==> config.mk <==
export PLATFORM = asap7
export DESIGN_NAME = timer_dev
export DESIGN_NICKNAME = d
export VERILOG_FILES = /design/src/rtl/timer_dev.sv
export SDC_FILE = /design/constraint.sdc
export NUM_CORES = 1
export LEC_CHECK = 0
export ABC_CLOCK_PERIOD_IN_PS = 280
export BUFFER_PORTS_ARGS = -buffer_cell BUFx2_ASAP7_75t_R
export CAP_MARGIN = 20
export CELL_PAD_IN_SITES_DETAIL_PLACEMENT = 0
export CELL_PAD_IN_SITES_GLOBAL_PLACEMENT = 1
export CORE_ASPECT_RATIO = 0.5
export CORE_MARGIN = 3
export CORE_UTILIZATION = 46
export CORNER = BC
export DETAILED_ROUTE_END_ITERATION = 7
export PLACE_DENSITY = 0.84
export SLEW_MARGIN = 15
export SYNTH_ARGS = -nofsm -noshare
export SYNTH_HDL_FRONTEND = slang
export SYNTH_SLANG_ARGS = --single-unit
==> constraint.sdc <==
# times in ps, capacitances in fF
create_clock -name clk -period 280 [get_ports clk]
set_input_delay 42 -clock clk [delete_from_list [all_inputs] [get_ports clk]]
set_output_delay 42 -clock clk [all_outputs]
set_load 3 [all_outputs]
==> src/rtl/timer_dev.sv <==
// ============================================================================
// Module   : timer_dev
// Brief    : Memory-mapped countdown timer with one-shot / auto-reload IRQ.
//            Optional macro TIMER_MODE1_EN enables auto-reload (mode 1).
// Revision : 1.0 - initial release
// ============================================================================
`default_nettype none

module timer_dev (
    input  logic        clk,
    input  logic        reset,
    input  logic [1:0]  Addr,
    input  logic        WE,
    input  logic [31:0] DI,
    output logic [31:0] DO,
    output logic        IRQ
);

    localparam logic [1:0] S_IDLE = 2'd0;
    localparam logic [1:0] S_LOAD = 2'd1;
    localparam logic [1:0] S_CNT  = 2'd2;
    localparam logic [1:0] S_INT  = 2'd3;

    localparam logic [1:0] c_ADDR_CTRL   = 2'd0;
    localparam logic [1:0] c_ADDR_PRESET = 2'd1;
    localparam logic [1:0] c_ADDR_COUNT  = 2'd2;

    logic [1:0]  r_state;
    logic [1:0]  w_next_state;
    logic [3:0]  r_ctrl;
    logic [31:0] r_preset;
    logic [31:0] r_count;
    logic        r_flag;

    logic        w_enable;
    logic        w_mode1;
    logic        w_wr_ctrl;
    logic        w_wr_preset;
    logic        w_load;
    logic        w_dec;
    logic        w_expire;
    logic        w_hw_dis;
    logic        w_hw_ack;

    assign w_enable    = r_ctrl[0];
    assign w_wr_ctrl   = WE && (Addr == c_ADDR_CTRL);
    assign w_wr_preset = WE && (Addr == c_ADDR_PRESET);

`ifdef TIMER_MODE1_EN
    assign w_mode1 = (r_ctrl[2:1] == 2'd1);
`else
    assign w_mode1 = 1'b0;
`endif

    always_ff @(posedge clk) begin
        if (reset) begin
            r_state <= S_IDLE;
        end else begin
            r_state <= w_next_state;
        end
    end

    always_comb begin
        w_next_state = r_state;
        case (r_state)
            S_IDLE: if (w_enable) w_next_state = S_LOAD;
            S_LOAD: w_next_state = S_CNT;
            S_CNT: begin
                if (!w_enable) begin
                    w_next_state = S_IDLE;
                end else if (r_count <= 32'd1) begin
                    w_next_state = S_INT;
                end
            end
            S_INT:   w_next_state = w_mode1 ? S_LOAD : S_IDLE;
            default: w_next_state = S_IDLE;
        endcase
    end

    always_comb begin
        w_load   = 1'b0;
        w_dec    = 1'b0;
        w_expire = 1'b0;
        w_hw_dis = 1'b0;
        w_hw_ack = 1'b0;
        case (r_state)
            S_LOAD: w_load = 1'b1;
            S_CNT: begin
                w_dec    = w_enable && (r_count > 32'd1);
                w_expire = w_enable && (r_count <= 32'd1);
            end
            S_INT: begin
                w_hw_dis = !w_mode1;
                w_hw_ack = w_mode1;
            end
            default: ;
        endcase
    end

    // Software CTRL write beats the hardware Enable clear; flag set beats the ack.
    always_ff @(posedge clk) begin
        if (reset) begin
            r_ctrl   <= 4'd0;
            r_preset <= 32'd0;
            r_count  <= 32'd0;
            r_flag   <= 1'b0;
        end else begin
            if (w_wr_ctrl) begin
                r_ctrl <= DI[3:0];
            end else if (w_hw_dis) begin
                r_ctrl[0] <= 1'b0;
            end

            if (w_wr_preset) begin
                r_preset <= DI;
            end

            if (w_load) begin
                r_count <= r_preset;
            end else if (w_dec) begin
                r_count <= r_count - 32'd1;
            end else if (w_expire) begin
                r_count <= 32'd0;
            end

            if (w_expire) begin
                r_flag <= 1'b1;
            end else if (w_wr_ctrl || w_hw_ack) begin
                r_flag <= 1'b0;
            end
        end
    end

    always_comb begin
        case (Addr)
            c_ADDR_CTRL:   DO = {28'd0, r_ctrl};
            c_ADDR_PRESET: DO = r_preset;
            c_ADDR_COUNT:  DO = r_count;
            default:       DO = 32'd0;
        endcase
    end

    assign IRQ = r_flag & r_ctrl[3];

endmodule

`default_nettype wire

==> asap7_excerpts/config.mk <==
# Excerpt of asap7/config.mk
# A value set with ?= is a default, which the design's own settings replace.
export DONT_USE_CELLS          = *x1p*_ASAP7* *xp*_ASAP7*
export DONT_USE_CELLS          += SDF* ICG*
export IO_PLACER_H             ?= M4
export IO_PLACER_V             ?= M5
export MIN_ROUTING_LAYER       ?= M2
export MIN_CLK_ROUTING_LAYER   ?= M4
export MAX_ROUTING_LAYER       ?= M7
==> asap7_excerpts/tech.lef <==
# Excerpt of asap7/lef/asap7_tech_1x_201209.lef
LAYER M2
  TYPE ROUTING ;
  DIRECTION HORIZONTAL ;
  WIDTH 0.018 ;
  PITCH 0.045 0.036 ;
END M2
LAYER M3
  TYPE ROUTING ;
  DIRECTION VERTICAL ;
  PITCH 0.036 ;
  WIDTH 0.018 ;
END M3
LAYER M4
  TYPE ROUTING ;
  DIRECTION HORIZONTAL ;
  PITCH 0.048 ;
  WIDTH 0.024 ;
END M4
LAYER M5
  TYPE ROUTING ;
  DIRECTION VERTICAL ;
  PITCH 0.048 ;
  WIDTH 0.024 ;
END M5
LAYER M6
  TYPE ROUTING ;
  DIRECTION HORIZONTAL ;
  PITCH 0.064 ;
  WIDTH 0.032 ;
END M6
LAYER M7
  TYPE ROUTING ;
  DIRECTION VERTICAL ;
  PITCH 0.064 ;
  WIDTH 0.032 ;
  TYPE ROUTING ;
  DIRECTION VERTICAL ;
END M7
# Excerpt of asap7/lef/asap7sc7p5t_28_R_1x_220121a.lef
SITE asap7sc7p5t
  CLASS CORE ;
  SIZE 0.054 BY 0.270 ;
END asap7sc7p5t
==> asap7_excerpts/setRC.tcl <==
# Excerpt of asap7/setRC.tcl
# kohm/um and fF/um, for estimates until the routed wires are extracted.
set_layer_rc -layer M2 -resistance 4.62311E-02 -capacitance 1.84542E-01
set_layer_rc -layer M3 -resistance 3.63251E-02 -capacitance 1.53955E-01
set_layer_rc -layer M4 -resistance 2.03083E-02 -capacitance 1.89434E-01
set_layer_rc -layer M5 -resistance 1.93005E-02 -capacitance 1.71593E-01
set_layer_rc -layer M6 -resistance 1.18619E-02 -capacitance 1.76146E-01
set_layer_rc -layer M7 -resistance 1.25311E-02 -capacitance 1.47030E-01
set_wire_rc -signal -resistance 3.23151E-02 -capacitance 1.73323E-01
set_wire_rc -clock -resistance 5.13971E-02 -capacitance 1.44549E-01
==> asap7_excerpts/cells.lib <==
/* Parts of the Liberty data used for synthesis and timing (excerpt, values as in the source).
   Cells: for some kinds of gate, the type with the most instances after synthesis of run 1. It also
   covers part of the worst setup path after layout of run 1. Delay tables are given for some arcs
   of that path. Where several tables fit an arc's edges, the slowest sets its delay; tables that
   set no delay on this path are left out. Further tables are examples, with their first few index
   points only. All files have the units and conditions of the first. Other cells, attributes and
   tables are omitted. */
/* asap7/lib/NLDM/asap7sc7p5t_AO_RVT_FF_nldm_211120.lib.gz */
library (asap7sc7p5t_AO_RVT_FF_nldm_211120) {
  delay_model : table_lookup;
  capacitive_load_unit (1,ff);
  leakage_power_unit : "1pW";
  time_unit : "1ps";
  voltage_unit : "1V";
  nom_temperature : 0;
  nom_voltage : 0.77;
  operating_conditions (PVT_0P77V_0C) {
    process : 1;
    temperature : 0;
    voltage : 0.77;
  }
  lu_table_template (delay_template_7x7_x1) {
    variable_1 : input_net_transition;
    variable_2 : total_output_net_capacitance;
  }
  cell (AO22x1_ASAP7_75t_R) {
    area : 0.13122;
    pin (Y) {
      direction : output;
      function : "(A1 * A2) + (B1 * B2)";
      timing () {
        related_pin : "B2";
        timing_sense : positive_unate;
        timing_type : combinational;
        when : "(!A1 * A2 * B1)";
        cell_fall (delay_template_7x7_x1) {
          index_1 ("5, 10, 20, 40, 80, 160, 320");
          index_2 ("0.72, 1.44, 2.88, 5.76, 11.52, 23.04, 46.08");
          values ( \
            "17.1951, 19.5608, 23.5305, 30.638, 44.1526, 70.8264, 124.064", \
            "18.5216, 20.8743, 24.8632, 31.9688, 45.4801, 72.1594, 125.401", \
            "21.5681, 23.885, 27.8604, 34.9775, 48.4837, 75.165, 128.404", \
            "26.3802, 28.7921, 32.8667, 40.063, 53.5545, 80.1212, 133.43", \
            "33.0654, 35.5845, 39.7483, 47.0205, 60.6437, 87.3766, 140.602", \
            "42.4837, 45.2581, 49.6322, 56.9862, 70.6097, 97.4319, 150.876", \
            "56.1954, 59.3576, 64.1689, 71.8814, 85.7208, 112.404, 165.674" \
          );
        }
      }
    }
    pin (A1) {
      direction : input;
      capacitance : 0.415121;
    }
    pin (A2) {
      direction : input;
      capacitance : 0.451093;
    }
    pin (B1) {
      direction : input;
      capacitance : 0.439486;
    }
    pin (B2) {
      direction : input;
      capacitance : 0.466129;
    }
  }
}
/* asap7/lib/NLDM/asap7sc7p5t_INVBUF_RVT_FF_nldm_220122.lib.gz */
library (asap7sc7p5t_INVBUF_RVT_FF_nldm_211120) {
  cell (BUFx2_ASAP7_75t_R) {
    area : 0.0729;
    leakage_power () {
      value : 86.9786;
    }
    pin (Y) {
      direction : output;
      function : "A";
    }
    pin (A) {
      direction : input;
      capacitance : 0.577042;
    }
  }
}
/* asap7/lib/NLDM/asap7sc7p5t_OA_RVT_FF_nldm_211120.lib.gz */
library (asap7sc7p5t_OA_RVT_FF_nldm_211120) {
  cell (OAI22x1_ASAP7_75t_R) {
    area : 0.1458;
    leakage_power () {
      value : 120.078;
    }
    pin (Y) {
      direction : output;
      function : "(!A1 * !A2) + (!B1 * !B2)";
    }
    pin (A1) {
      direction : input;
      capacitance : 1.19764;
    }
    pin (A2) {
      direction : input;
      capacitance : 1.33519;
    }
    pin (B1) {
      direction : input;
      capacitance : 1.10439;
    }
    pin (B2) {
      direction : input;
      capacitance : 1.24926;
    }
  }
}
/* asap7/lib/NLDM/asap7sc7p5t_SIMPLE_RVT_FF_nldm_211120.lib.gz */
library (asap7sc7p5t_SIMPLE_RVT_FF_nldm_250407) {
  lu_table_template (delay_template_7x7) {
    variable_1 : input_net_transition;
    variable_2 : total_output_net_capacitance;
  }
  cell (NAND2x1_ASAP7_75t_R) {
    area : 0.08748;
    cell_leakage_power : 73.0228;
    leakage_power () {
      value : 73.0228;
    }
    pin (Y) {
      direction : output;
      function : "(!A) + (!B)";
    }
    pin (A) {
      direction : input;
      capacitance : 1.07898;
    }
    pin (B) {
      direction : input;
      capacitance : 1.08055;
    }
  }
  cell (NOR2x2_ASAP7_75t_R) {
    area : 0.1458;
    pin (Y) {
      direction : output;
      function : "(!A * !B)";
      timing () {
        related_pin : "B";
        timing_sense : negative_unate;
        timing_type : combinational;
        cell_fall (delay_template_7x7) {
          index_1 ("5, 10, 20, 40, 80, 160, 320");
          index_2 ("1.44, 2.88, 5.76, 11.52, 23.04, 46.08, 92.16");
          values ( \
            "5.86813, 7.70801, 11.1926, 17.9782, 31.4243, 58.2218, 111.784", \
            "7.20706, 9.18673, 12.7118, 19.545, 33.0224, 59.8424, 113.377", \
            "8.93499, 11.553, 15.7468, 22.679, 36.2024, 63.0602, 116.682", \
            "11.2469, 14.6501, 20.1329, 28.7236, 42.6161, 69.531, 123.135", \
            "14.3224, 18.793, 26.023, 37.358, 54.6758, 82.4575, 136.105", \
            "18.4472, 24.3319, 33.7411, 48.7668, 71.5415, 106.529, 162.142", \
            "23.7494, 31.6237, 44.0818, 63.6772, 93.9787, 140.067, 210.148" \
          );
        }
      }
    }
    pin (A) {
      direction : input;
      capacitance : 2.10831;
    }
    pin (B) {
      direction : input;
      capacitance : 2.22658;
    }
  }
  cell (OR3x1_ASAP7_75t_R) {
    area : 0.08748;
    cell_leakage_power : 72.8067;
    leakage_power () {
      value : 72.8067;
    }
    pin (Y) {
      direction : output;
      function : "(A) + (B) + (C)";
    }
    pin (A) {
      direction : input;
      capacitance : 0.653695;
    }
    pin (B) {
      direction : input;
      capacitance : 0.613187;
    }
    pin (C) {
      direction : input;
      capacitance : 0.646268;
    }
  }
}
/* asap7/lib/NLDM/asap7sc7p5t_SEQ_RVT_FF_nldm_220123.lib */
library (asap7sc7p5t_SEQ_RVT_FF_nldm_220123) {
  lu_table_template (delay_template_7x7) {
    variable_1 : input_net_transition;
    variable_2 : total_output_net_capacitance;
  }
  power_lut_template (passive_power_template_7x1) {
    variable_1 : input_transition_time;
  }
  cell (DFFHQNx1_ASAP7_75t_R) {
    area : 0.2916;
    leakage_power () {
      value : 150.698;
    }
    pin (QN) {
      direction : output;
      function : "IQN";
      timing () {
        related_pin : "CLK";
        timing_sense : non_unate;
        timing_type : rising_edge;
        cell_rise (delay_template_7x7) {
          index_1 ("5, 10, 20, 40, 80, 160, 320");
          index_2 ("0.72, 1.44, 2.88, 5.76, 11.52, 23.04, 46.08");
          values ( \
            "33.7549, 37.0862, 42.5329, 51.6495, 67.6078, 98.0141, 158.312", \
            "35.3278, 38.6193, 44.0722, 53.2093, 69.1807, 99.5755, 159.863", \
            "37.8917, 41.225, 46.6707, 55.7888, 71.7458, 102.15, 162.447", \
            "41.5975, 44.9369, 50.3807, 59.4977, 75.4545, 105.863, 166.15", \
            "46.4214, 49.7606, 55.2055, 64.3239, 80.2705, 110.691, 170.977", \
            "52.6827, 56.0193, 61.4665, 70.5944, 86.5556, 116.977, 177.287", \
            "60.1412, 63.481, 68.9239, 78.0464, 94.0076, 124.42, 184.711" \
          );
        }
      }
    }
    pin (CLK) {
      direction : input;
      capacitance : 0.52201;
      internal_power () {
        when : "(!D * !QN)";
        fall_power (passive_power_template_7x1) {
          index_1 ("5, 10");
          values ( \
            "0.729938, 0.724046" \
          );
        }
      }
    }
    pin (D) {
      direction : input;
      capacitance : 0.62135;
    }
    ff (IQN,IQNN) {
      clocked_on : "CLK";
      next_state : "!D";
    }
  }
}
After elaboration in Yosys (flattened, before gate mapping). Index checks and enable logic that the tools add are counted.

Bitwise operators: 1. Reductions and logical operators: 10. Eq/ne operators: 7. Order comparisons: 2. Add/sub/neg operators: 1. Muxes and demuxes: 16.

Operators with widths (count): 32-bit two-way mux (3); 32-bit case mux with 3 select lines (1); 32-bit by 1-bit greater-than comparator with 1-bit output, second input constant (1); 32-bit by 1-bit less-or-equal comparator with 1-bit output, second input constant (1); 32-bit by 1-bit subtractor with 32-bit output, second input constant (1); 1-bit two-way mux (8); 2-bit case mux with 4 select lines (1); 2-bit equality test, second input constant (3); 2-bit two-way mux (3); 2-bit by 1-bit equality test with 1-bit output, second input constant (2); 1-bit logical AND (4); 2-bit zero test (2); 2-bit nonzero test (2); 3-bit inequality test, second input constant (1); 3-bit nonzero test (1); 2-bit inequality test, second input constant (1); 2-bit AND reduction (1); 1-bit AND (1).

Logic and storage cells: 43. Input bits: 37. Register bits: 71.

Longest topological paths before layout. Gate-level depths: netlist of run 1.

Word-level depth: 6. Depth in mapped cells: 7. Gate-level depth less buffers: 5.

Worst setup path after synthesis of run 1. No wires, ideal clock.

Path type: input to output. Start: input Addr[1]. End: output DO[11]. Stages on the path: 5. Path slack: 60.1 ps. Data arrival time: 177.9 ps. Cells stage by stage: BUFx2 INVx1 NAND2x1 BUFx2 OAI22x1.

Cells in the longest elaborated chain, start to end: 2. Elaborated cells between the ends (all ways): 4. Those cells by class: eq/ne (2); mux (1); reduce/logical (1).

RTL lines: from (decl) (RTL line 12) `input logic [1:0] Addr,`; 2-bit equality test, or another cell as far along (RTL line 135) `case (Addr)`; 32-bit case mux with 3 select lines * (RTL line 135); to (decl) (RTL line 15) `output logic [31:0] DO,`.

Mark *: on every way between the ends. The rest lies on a longest branch, timed or not.

Worst setup path after layout of run 1.
Start: register r_count[8]. End: register r_count[17].

Cells in the longest elaborated chain, start to end: 5. Elaborated cells between the ends (all ways): 10. Those cells by class: add/sub (1); order compare (2); mux (4); reduce/logical (3).

RTL lines: from (decl) (RTL line 32) `logic [31:0] r_count;`; from (signal assigned) (RTL line 119) `r_count <= r_preset;`; from (signal assigned) (RTL line 121) `r_count <= r_count - 32'd1;`; 32-bit by 1-bit greater-than comparator with 1-bit output (RTL line 89) `w_dec = w_enable && (r_count > 32'd1);`; 1-bit logical AND (RTL line 89); 1-bit two-way mux (RTL line 86) `case (r_state)`; 32-bit two-way mux (RTL line 120) `end else if (w_dec) begin`; 32-bit two-way mux (RTL line 118) `if (w_load) begin`.

Parallel ways exist; a longest one is shown, timed or not. A chain may end at the register's enable or synchronous reset.

Cells and area after synthesis of run 1, for the excerpt's cell types.
Cells by type: DFFHQNx1 (count 71, area of all instances 20.704 sq um); OAI22x1 (count 42, area of all instances 6.124 sq um); NAND2x1 (count 42, area of all instances 3.674 sq um); OR3x1 (count 39, area of all instances 3.412 sq um); BUFx2 (count 35, area of all instances 2.552 sq um); AO22x1 (count 9, area of all instances 1.181 sq um); NOR2x2 (count 1, area of all instances 0.146 sq um); types not in the excerpt (25) (count 216, area of all instances 25.121 sq um); total (count 455, area of all instances 62.913 sq um).

Slew, load and delay along the final worst setup path of run 1. Loads are pin plus wire capacitance. Wire resistance can move a delay away from a plain table lookup.

Path type: register to register. Clock arrival at the launching flip-flop: 46.3 ps.

Arcs: DFFHQNx1 (pins CLK -> QN, edges rise -> rise, input wire delay 0.0 ps, input slew 16.0 ps, output load 7.92 fF, arc delay 60.2 ps, arrival at the output 106.5 ps); AND4x2 (pins A -> Y, edges rise -> rise, input wire delay 0.9 ps, input slew 56.2 ps, output load 4.95 fF, arc delay 42.3 ps, arrival at the output 149.6 ps); AND5x2 (pins E -> Y, edges rise -> rise, input wire delay 0.4 ps, input slew 24.1 ps, output load 2.35 fF, arc delay 32.9 ps, arrival at the output 182.8 ps); AND4x2 (pins B -> Y, edges rise -> rise, input wire delay 0.3 ps, input slew 15.2 ps, output load 4.89 fF, arc delay 33.8 ps, arrival at the output 217.0 ps); NOR2x2 (pins B -> Y, edges rise -> fall, input wire delay 0.6 ps, input slew 23.4 ps, output load 13.87 fF, arc delay 23.2 ps, arrival at the output 240.8 ps); AO22x1 (pins B2 -> Y, edges fall -> fall, input wire delay 7.6 ps, input slew 48.6 ps, output load 0.69 fF, arc delay 27.7 ps, arrival at the output 276.1 ps).

Data arrival time: 276.1 ps. Data required time: 324.7 ps. Path slack: 48.5 ps.

==> results of run 1 <==
## sequential cells by signal, indices dropped and copies added, names as in the netlist
| signal | flops |
|---|---|
| r_ctrl | 4 |
| r_flag | 1 |
| r_count | 32 |
| r_state | 2 |
| r_preset | 32 |
## power by group
| part | switching, mW | internal [mW] |
|---|---|---|
| Combinational | 0.0581 | 0.0628 |
| Sequential | 0.0144 | 0.396 |
| Clock | 0.130 | 0.115 |
| Total | 0.203 | 0.574 |
## how the worst max path moves through the flow
stage / from / endpoint / slack, ps
global route: r_count[8]$_SDFFE_PP0P_ / r_count[17]$_SDFFE_PP0P_ / 44
global placement: r_count[8]$_SDFFE_PP0P_ / r_count[20]$_SDFFE_PP0P_ / 54
finish: r_count[8]$_SDFFE_PP0P_ / r_count[17]$_SDFFE_PP0P_ / 49
floorplan: Addr[1] / DO[11] / 60
detailed placement: r_count[8]$_SDFFE_PP0P_ / r_count[12]$_SDFFE_PP0P_ / 49
CTS: r_count[8]$_SDFFE_PP0P_ / r_count[12]$_SDFFE_PP0P_ / 52
## per-stage QoR
stage	instances	instance area [sq um]	power [mW]	setup slack [ps]	utilization
6_report	556	67.65	0.7771	48.54	0.5246
3_3_place_gp	542	66.19	0.5446	54.25	0.5133
3_5_place_dp	542	66.19	0.5450	49.20	0.5133
2_1_floorplan	455	62.91	0.5216	60.07	-
5_1_grt	556	67.65	0.7974	44.16	0.5246
4_1_cts	556	67.65	0.7811	52.31	0.5246
## logic make-up after synthesis
group	share of synthesized area
buffers and inverters	0.08366
AO/OA/AOI/OAI	0.2862
flip-flops	0.3291
XOR/XNOR	0.07393
AND/OR/NAND/NOR	0.2271
## area by class of cell
type / instances / area (sq um) / share of cell area
clock buffers: 14 / 1.458 / 0.02155
multi-input cells: 319 / 36.96 / 0.5463
well taps: 58 / 1.691 / 0.02500
flip-flops and latches: 71 / 20.70 / 0.3060
inverters: 10 / 0.4374 / 0.006466
repair buffers: 84 / 6.401 / 0.09461
## Yosys cell counts, drive strengths merged
| cell type | count | area share |
|---|---|---|
| DFFHQN | 71 | 0.33 |
| BUF | 55 | 0.077 |
| NAND2 | 42 | 0.058 |
| OAI22 | 42 | 0.097 |
| OR3 | 39 | 0.054 |
| OA211 | 36 | 0.067 |
| AND4 | 33 | 0.056 |
| OAI21 | 22 | 0.041 |
| XNOR2 | 21 | 0.054 |
| AO22 | 19 | 0.042 |
| OA21 | 15 | 0.024 |
| AND2 | 11 | 0.015 |
| INV | 10 | 0.0070 |
| AND3 | 9 | 0.013 |
| AND5 | 9 | 0.022 |
| XOR2 | 8 | 0.020 |
| AO21 | 5 | 0.0070 |
| NOR2 | 3 | 0.0051 |
| AO221 | 1 | 0.0025 |
| AO31 | 1 | 0.0037 |
| AOI21 | 1 | 0.0019 |
| OR2 | 1 | 0.0014 |
| OR4 | 1 | 0.0019 |
## per-layer routing
metal / track usage / vias to the layer above / share of wire
M5: 0.02241 / 0 / 0.061
M3: 0.09041 / 278 / 0.41
M6: 0 / 0 / 0
M2: 0.1275 / 2545 / 0.41
M1: - / 1766 / -
M7: 0 / - / 0
M4: 0.02536 / 64 / 0.11
==> reports/results.md, run 1 <==
| Metric | Value |
| --- | --- |
| M2 Wirelength | 602 um |
| Post-synthesis instance total | 455 |
| Number of top-level pins | 70 |
| Deepest clock path buffer count | 2 |
| ANT nets after route | 0 |
| Share of layout cells above drive strength 1 | 0.4378 |
| Mapped cell area | 62.91 sq um |
| Final-report setup violation count | 0 |
| Average wire per cell in the routed design | 2.642 um |
| Number of maximum-capacitance constraint violations | 0 |
| Clock Skews | 2.759 ps |
| Total number of vias | 4653 |
| DRC violations left | 0 |
| CP Launch Type | register |
| Relative slew slack | 0.7021 |
| Number of distinct standard cells referenced by the synthesized netlist | 32 |
| Buffers and inverters on the worst path | 0 |
| CTS H-Tree Depth | 3 |
| Number of CTS-inserted buffers | 9 |
| Logic depth of the worst setup path including buffers | 5 |
| P&R area growth vs syn | 7.531% |
| Peak per-stage delay on the critical path | 60 ps |
| Maximum fanout encountered on the critical timing path | 19 |
| Result of the run | completed |
| First-pass GRT wire length | 2273 um |
| Number of hold buffers added after cts | 0 |
| Data required time of the worst path | 325 ps |
| Root buf cell | BUFx4_ASAP7_75t_R |
| Critical Path End Type | register |
| Crit Path Category | reg -> reg |
| Routed length on M4 | 167 um |
| Clock latency on the worst-skew pair | 47 ps |
| Resized Gates After CTS | 0 |
| Fraction of the cycle the final worst path needs | 0.8267 |
| Sum of negative setup slack | 0 ps |
| Port buffer count | 69 |
| Total routing resource utilization after global routing | 0.05411 |
| CORE AREA | 129.0 sq um |
| Start of the worst register-to-register path | r_count[8]$_SDFFE_PP0P_ |
| Most frequent standard cell in the layout excluding fill and tap cells | DFFHQNx1_ASAP7_75t_R |
| Hold violation total from the final report | 0 |
| Final hold slack | 7.590 ps |
| Total power density per cell area | 11490 nW/um^2 |
| Die boundary height | 14.27 um |
| R2R depth | 5 |
| Cell type with the highest occurrence count on the critical path | AND4x2_ASAP7_75t_R |
| Total leakage power | 45.91 nW |
| Post-detailed-route via-to-cell ratio | 8.369 |
| Slowest CP cell | DFFHQNx1_ASAP7_75t_R |
| Commonest cells after routing, fill and taps aside | DFFHQNx1_ASAP7_75t_R, BUFx2_ASAP7_75t_R, NAND2x1_ASAP7_75t_R, OAI22x1_ASAP7_75t_R, OR3x1_ASAP7_75t_R |
| Type of the worst min-delay path | in -> reg |
| #FFs+latches synth | 71 |
| Largest delay share family, worst path | simple AND/OR/NAND/NOR gates |
| Post-detailed-routing wire length | 1469 um |
| Worst IR drop on VDD | 3.551 mV |
| Final critical-path required period | 231.5 ps |
| FF-to-FF setup slack | 49 ps |
| Number of sinks on the clock net | 71 |
| Setup Fix Bufs, Post-CTS | 0 |
| Number of global-route vias before repair | 4141 |
| Count of TritonRoute iterations in the first routing pass | 4 |
| Clock-pin slew on the worst setup and hold paths | 16 ps |
| Ys Warns | 1 |
| Synthesized area per cell | 0.1383 sq um |
| Max-slew violation count | 0 |
| Instance count along the most critical hold path | 2 |
| Number of rows in the core area | 29 |
| Initial Util | 0.4878 |
| Routability congestion estimate from global placement | 0.5618 |
| Initial DRC Count | 98 |
| Maximum number of pins on one net before global-route repair | 47 |
| Sequential element share of the synthesized area | 0.3291 |
| # nets final | 532 |
| Series of cell instances along the critical path | AND4x2 > AND5x2 > AND4x2 > NOR2x2 > AO22x1 |
| Width of the chip | 22.54 um |
| Layout filler cell count | 682 |
| Full die area | 321.6 sq um |
| M3 WL post-DR | 609 um |
| Number of nets in the synthesized netlist | 492 |
| Sink of the worst hold path | r_count[23]$_SDFFE_PP0P_ |
| Antenna diode count | 0 |
| Reg-to-Reg End | r_count[17]$_SDFFE_PP0P_ |
| Crit path arrival time | 276 ps |
| Worst min-delay path startpoint | reset |
| Final global-route overflow total | 0 |
| Dpl hpwl | 1088 um |
| Maximum clock frequency | 4.320 GHz |
| CTS tree | built |
| Transition at the pin with the smallest max-transition slack | 95.34 ps |
| Unrepaired setup endpoints after global routing | no |
Power figures use the tool's default switching activity.
==> inputs of run 2 (changes only) <==
Settings changed: ABC_CLOCK_PERIOD_IN_PS 280 to 200, CORE_UTILIZATION 46 to 42, PLACE_DENSITY 0.84 to 0.81.
Clock period 280 ps to 200 ps, I/O delays scaled along.
==> reports/results.md, run 2 (synthesis results as in run 1) <==
| Metric | Value | vs previous |
| --- | --- | --- |
| Hold violation total from the final report | 0 | unchanged |
| Initial Util | 0.4350 | was 0.4878 |
| Net switching component of the power | 0.3027 mW | was 0.2029 mW |
| R2R depth | 5 | unchanged |
| Number of maximum-capacitance constraint violations | 0 | unchanged |
| Initial DRC Count | 134 | was 98 |
| Comb power frac | 0.166 | was 0.156 |
| Crit path arrival time | 242 ps | was 276 ps |
| Largest delay share family, worst path | simple AND/OR/NAND/NOR gates | unchanged |
| Combined area of the multi-input logic cells | 37.22 sq um | was 36.96 sq um |
| Slowest CP cell | DFFHQNx1_ASAP7_75t_R | unchanged |
| Critical Path End Type | register | unchanged |
| P&R area growth vs syn | 19.12% | was 7.531% |
| Most frequent standard cell in the layout excluding fill and tap cells | BUFx2_ASAP7_75t_R | was DFFHQNx1_ASAP7_75t_R |
| Width of the chip | 23.31 um | was 22.54 um |
| Top Registers | r_count x32, r_preset x32, r_ctrl x4 | unchanged |
| Count of TritonRoute iterations in the first routing pass | 4 | unchanged |
| Peak per-stage delay on the critical path | 44 ps | was 60 ps |
| Average wire per cell in the routed design | 2.440 um | was 2.642 um |
| Maximum clock frequency | 5.060 GHz | was 4.320 GHz |
| Total leakage power | 56.39 nW | was 45.91 nW |
| Crit Path Category | reg -> reg | unchanged |
| Deepest clock path buffer count | 2 | unchanged |
| Number of top-level pins | 70 | unchanged |
| Buffers and inverters on the worst path | 0 | unchanged |
| Maximum fanout encountered on the critical timing path | 10 | was 19 |
| Fraction of the cycle the final worst path needs | 0.9881 | was 0.8267 |
| Clock Skews | 3.153 ps | was 2.759 ps |
| Clock latency on the worst-skew pair | 47 ps | about the same |
| DRC violations left | 0 | unchanged |
| Transition at the pin with the smallest max-transition slack | 73.06 ps | was 95.34 ps |
| Series of cell instances along the critical path | AND4x2 > AND5x2 > AND4x2 > NOR2x2 > AO221x2 | was AND4x2 > AND5x2 > AND4x2 > NOR2x2 > AO22x1 |
| Type of the worst min-delay path | in -> reg | unchanged |
| Maximum number of pins on one net before global-route repair | 36 | was 47 |
| Start point of the critical path | r_count[9]$_SDFFE_PP0P_ | was r_count[8]$_SDFFE_PP0P_ |
| Antenna diode count | 0 | unchanged |
| Root buf cell | BUFx4_ASAP7_75t_R | unchanged |
| Full die area | 341.6 sq um | was 321.6 sq um |
| Final-report setup violation count | 0 | unchanged |
| Logic depth of the worst setup path including buffers | 5 | unchanged |
| CP Launch Type | register | unchanged |
| CTS H-Tree Depth | 3 | unchanged |
| Die boundary height | 14.65 um | was 14.27 um |
| Commonest cells after routing, fill and taps aside | BUFx2_ASAP7_75t_R, DFFHQNx1_ASAP7_75t_R, BUFx3_ASAP7_75t_R, NAND2x1_ASAP7_75t_R, OAI22x1_ASAP7_75t_R | was DFFHQNx1_ASAP7_75t_R, BUFx2_ASAP7_75t_R, NAND2x1_ASAP7_75t_R, OAI22x1_ASAP7_75t_R, OR3x1_ASAP7_75t_R |
| Dpl cell area | 70.79 sq um | was 66.19 sq um |
| Max-slew violation count | 0 | unchanged |
| Number of sinks on the clock net | 71 | unchanged |
| Data required time of the worst path | 244 ps | was 325 ps |
| Post-route standard cell area excluding fillers | 74.94 sq um | was 67.65 sq um |
| Sum of negative setup slack | 0 ps | unchanged |
| Number of global-route vias before repair | 4350 | was 4141 |
| Relative contribution of the clock network to total power | 0.335 | was 0.316 |
| Worst IR drop on VDD | 3.753 mV | was 3.551 mV |
| Post-detailed-route via-to-cell ratio | 7.881 | was 8.369 |
| CTS tree | built | unchanged |
| Share of layout cells above drive strength 1 | 0.5243 | was 0.4378 |
| Final hold slack | 1.318 ps | was 7.590 ps |
| Routability congestion estimate from global placement | 0.5529 | was 0.5618 |
| FF-to-FF setup slack | 2 ps | was 49 ps |
| ANT nets after route | 0 | unchanged |
| CORE AREA | 144.6 sq um | was 129.0 sq um |
| Final global-route overflow total | 0 | unchanged |
| Unrepaired setup endpoints after global routing | yes | was no |
| First-pass GRT wire length | 2327 um | was 2273 um |
| Reg-to-Reg End | r_count[12]$_SDFFE_PP0P_ | was r_count[17]$_SDFFE_PP0P_ |
| Layout filler cell count | 743 | was 682 |
| FF+latch area | 20.76 sq um | was 20.70 sq um |
| Post-detailed-routing wire length | 1557 um | was 1469 um |
| Final critical-path required period | 197.6 ps | was 231.5 ps |
| Dpl hpwl | 1193 um | was 1088 um |
| Start of the worst register-to-register path | r_count[9]$_SDFFE_PP0P_ | was r_count[8]$_SDFFE_PP0P_ |
| Relative slew slack | 0.7717 | was 0.7021 |
| Port buffer count | 69 | unchanged |
| Total number of vias | 5028 | was 4653 |
| Number of CTS-inserted buffers | 9 | unchanged |
| Proportion of power drawn by flip-flops and latches | 0.499 | was 0.528 |
| # nets final | 608 | was 532 |
| Capturing element of the worst setup path | r_count[12]$_SDFFE_PP0P_ | was r_count[17]$_SDFFE_PP0P_ |
| Cell Int Power | 0.8443 mW | was 0.5742 mW |
| Total routing resource utilization after global routing | 0.05327 | was 0.05411 |
| Result of the run | completed | unchanged |
| Number of rows in the core area | 31 | was 29 |
| Total power density per cell area | 15310 nW/um^2 | was 11490 nW/um^2 |
| Cell type with the highest occurrence count on the critical path | AND4x2_ASAP7_75t_R | unchanged |
| Clock-pin slew on the worst setup and hold paths | 18 ps | was 16 ps |
| Switching fraction of total power | 0.2639 | was 0.2611 |
[run 2: cell types whose count changed in the layout (fill, tap and decap cells not counted), sizes merged]
cell,change
INV,+2
BUF,+75
NOR2,+1
[run 2: cell type report]
| cell class | count | area share |
|---|---|---|
| well taps | 62 | 0.02412 |
| clock inverters | 2 | 0.001946 |
| repair buffers | 159 | 0.1733 |
| clock buffers | 14 | 0.02101 |
| multi-input cells | 320 | 0.4967 |
| flip-flops and latches | 71 | 0.2770 |
| inverters | 10 | 0.005837 |
[run 2: through the flow]
stage               setup slack, ps  power, mW  cells    util
global placement              1.607     0.7706    593  0.4894
CTS                        -0.05707      1.143    616  0.5049
detailed placement           -1.643     0.7716    593  0.4894
global route                 -1.676      1.174    638  0.5181
floorplan                    -6.157     0.7301    455       -
finish                        2.372      1.147    638  0.5181
[run 2: what timing repair did]
item,in CTS,in global routing
resized for setup,0,6
gates cloned,0,1
endpoints found under the hold margin,6,16
pin swaps,1,5
hold buffers,6,16
setup endpoints to repair,2,24
setup buffers,1,6
[run 2: how the worst min path moves through the flow]
| stage | startpoint | to | slack [ps] | cells past startpoint |
|---|---|---|---|---|
| 3_3_place_gp | r_state[0]$_SDFFE_PP0P_ | r_state[0]$_SDFFE_PP0P_ | 42 | 1 |
| 5_1_grt | DI[1] | r_ctrl[1]$_SDFFE_PP0P_ | 0.1 | 2 |
| 3_5_place_dp | r_state[0]$_SDFFE_PP0P_ | r_state[0]$_SDFFE_PP0P_ | 42 | 1 |
| 6_report | DI[9] | r_preset[9]$_SDFFE_PP0P_ | 1 | 2 |
| 2_1_floorplan | r_state[0]$_SDFFE_PP0P_ | r_state[0]$_SDFFE_PP0P_ | 40 | 1 |
| 4_1_cts | DI[8] | r_preset[8]$_SDFFE_PP0P_ | 0.5 | 2 |
[run 2: per-layer routing]
metal	vias to the layer above	track usage	wire, um
M1	1921	-	-
M2	2737	0.1201	620
M3	306	0.1008	707
M4	64	0.02229	156
M5	0	0.01591	72
M6	0	0	0
M7	-	0	0
[run 2: power groups by stage]
stage	sequential, mW	combinational (mW)	clock (mW)
after global placement	0.592	0.178	0
after floorplan	0.590	0.140	0
after detailed placement	0.592	0.179	0
after global routing	0.573	0.199	0.403
final	0.573	0.190	0.384
after CTS	0.573	0.183	0.388
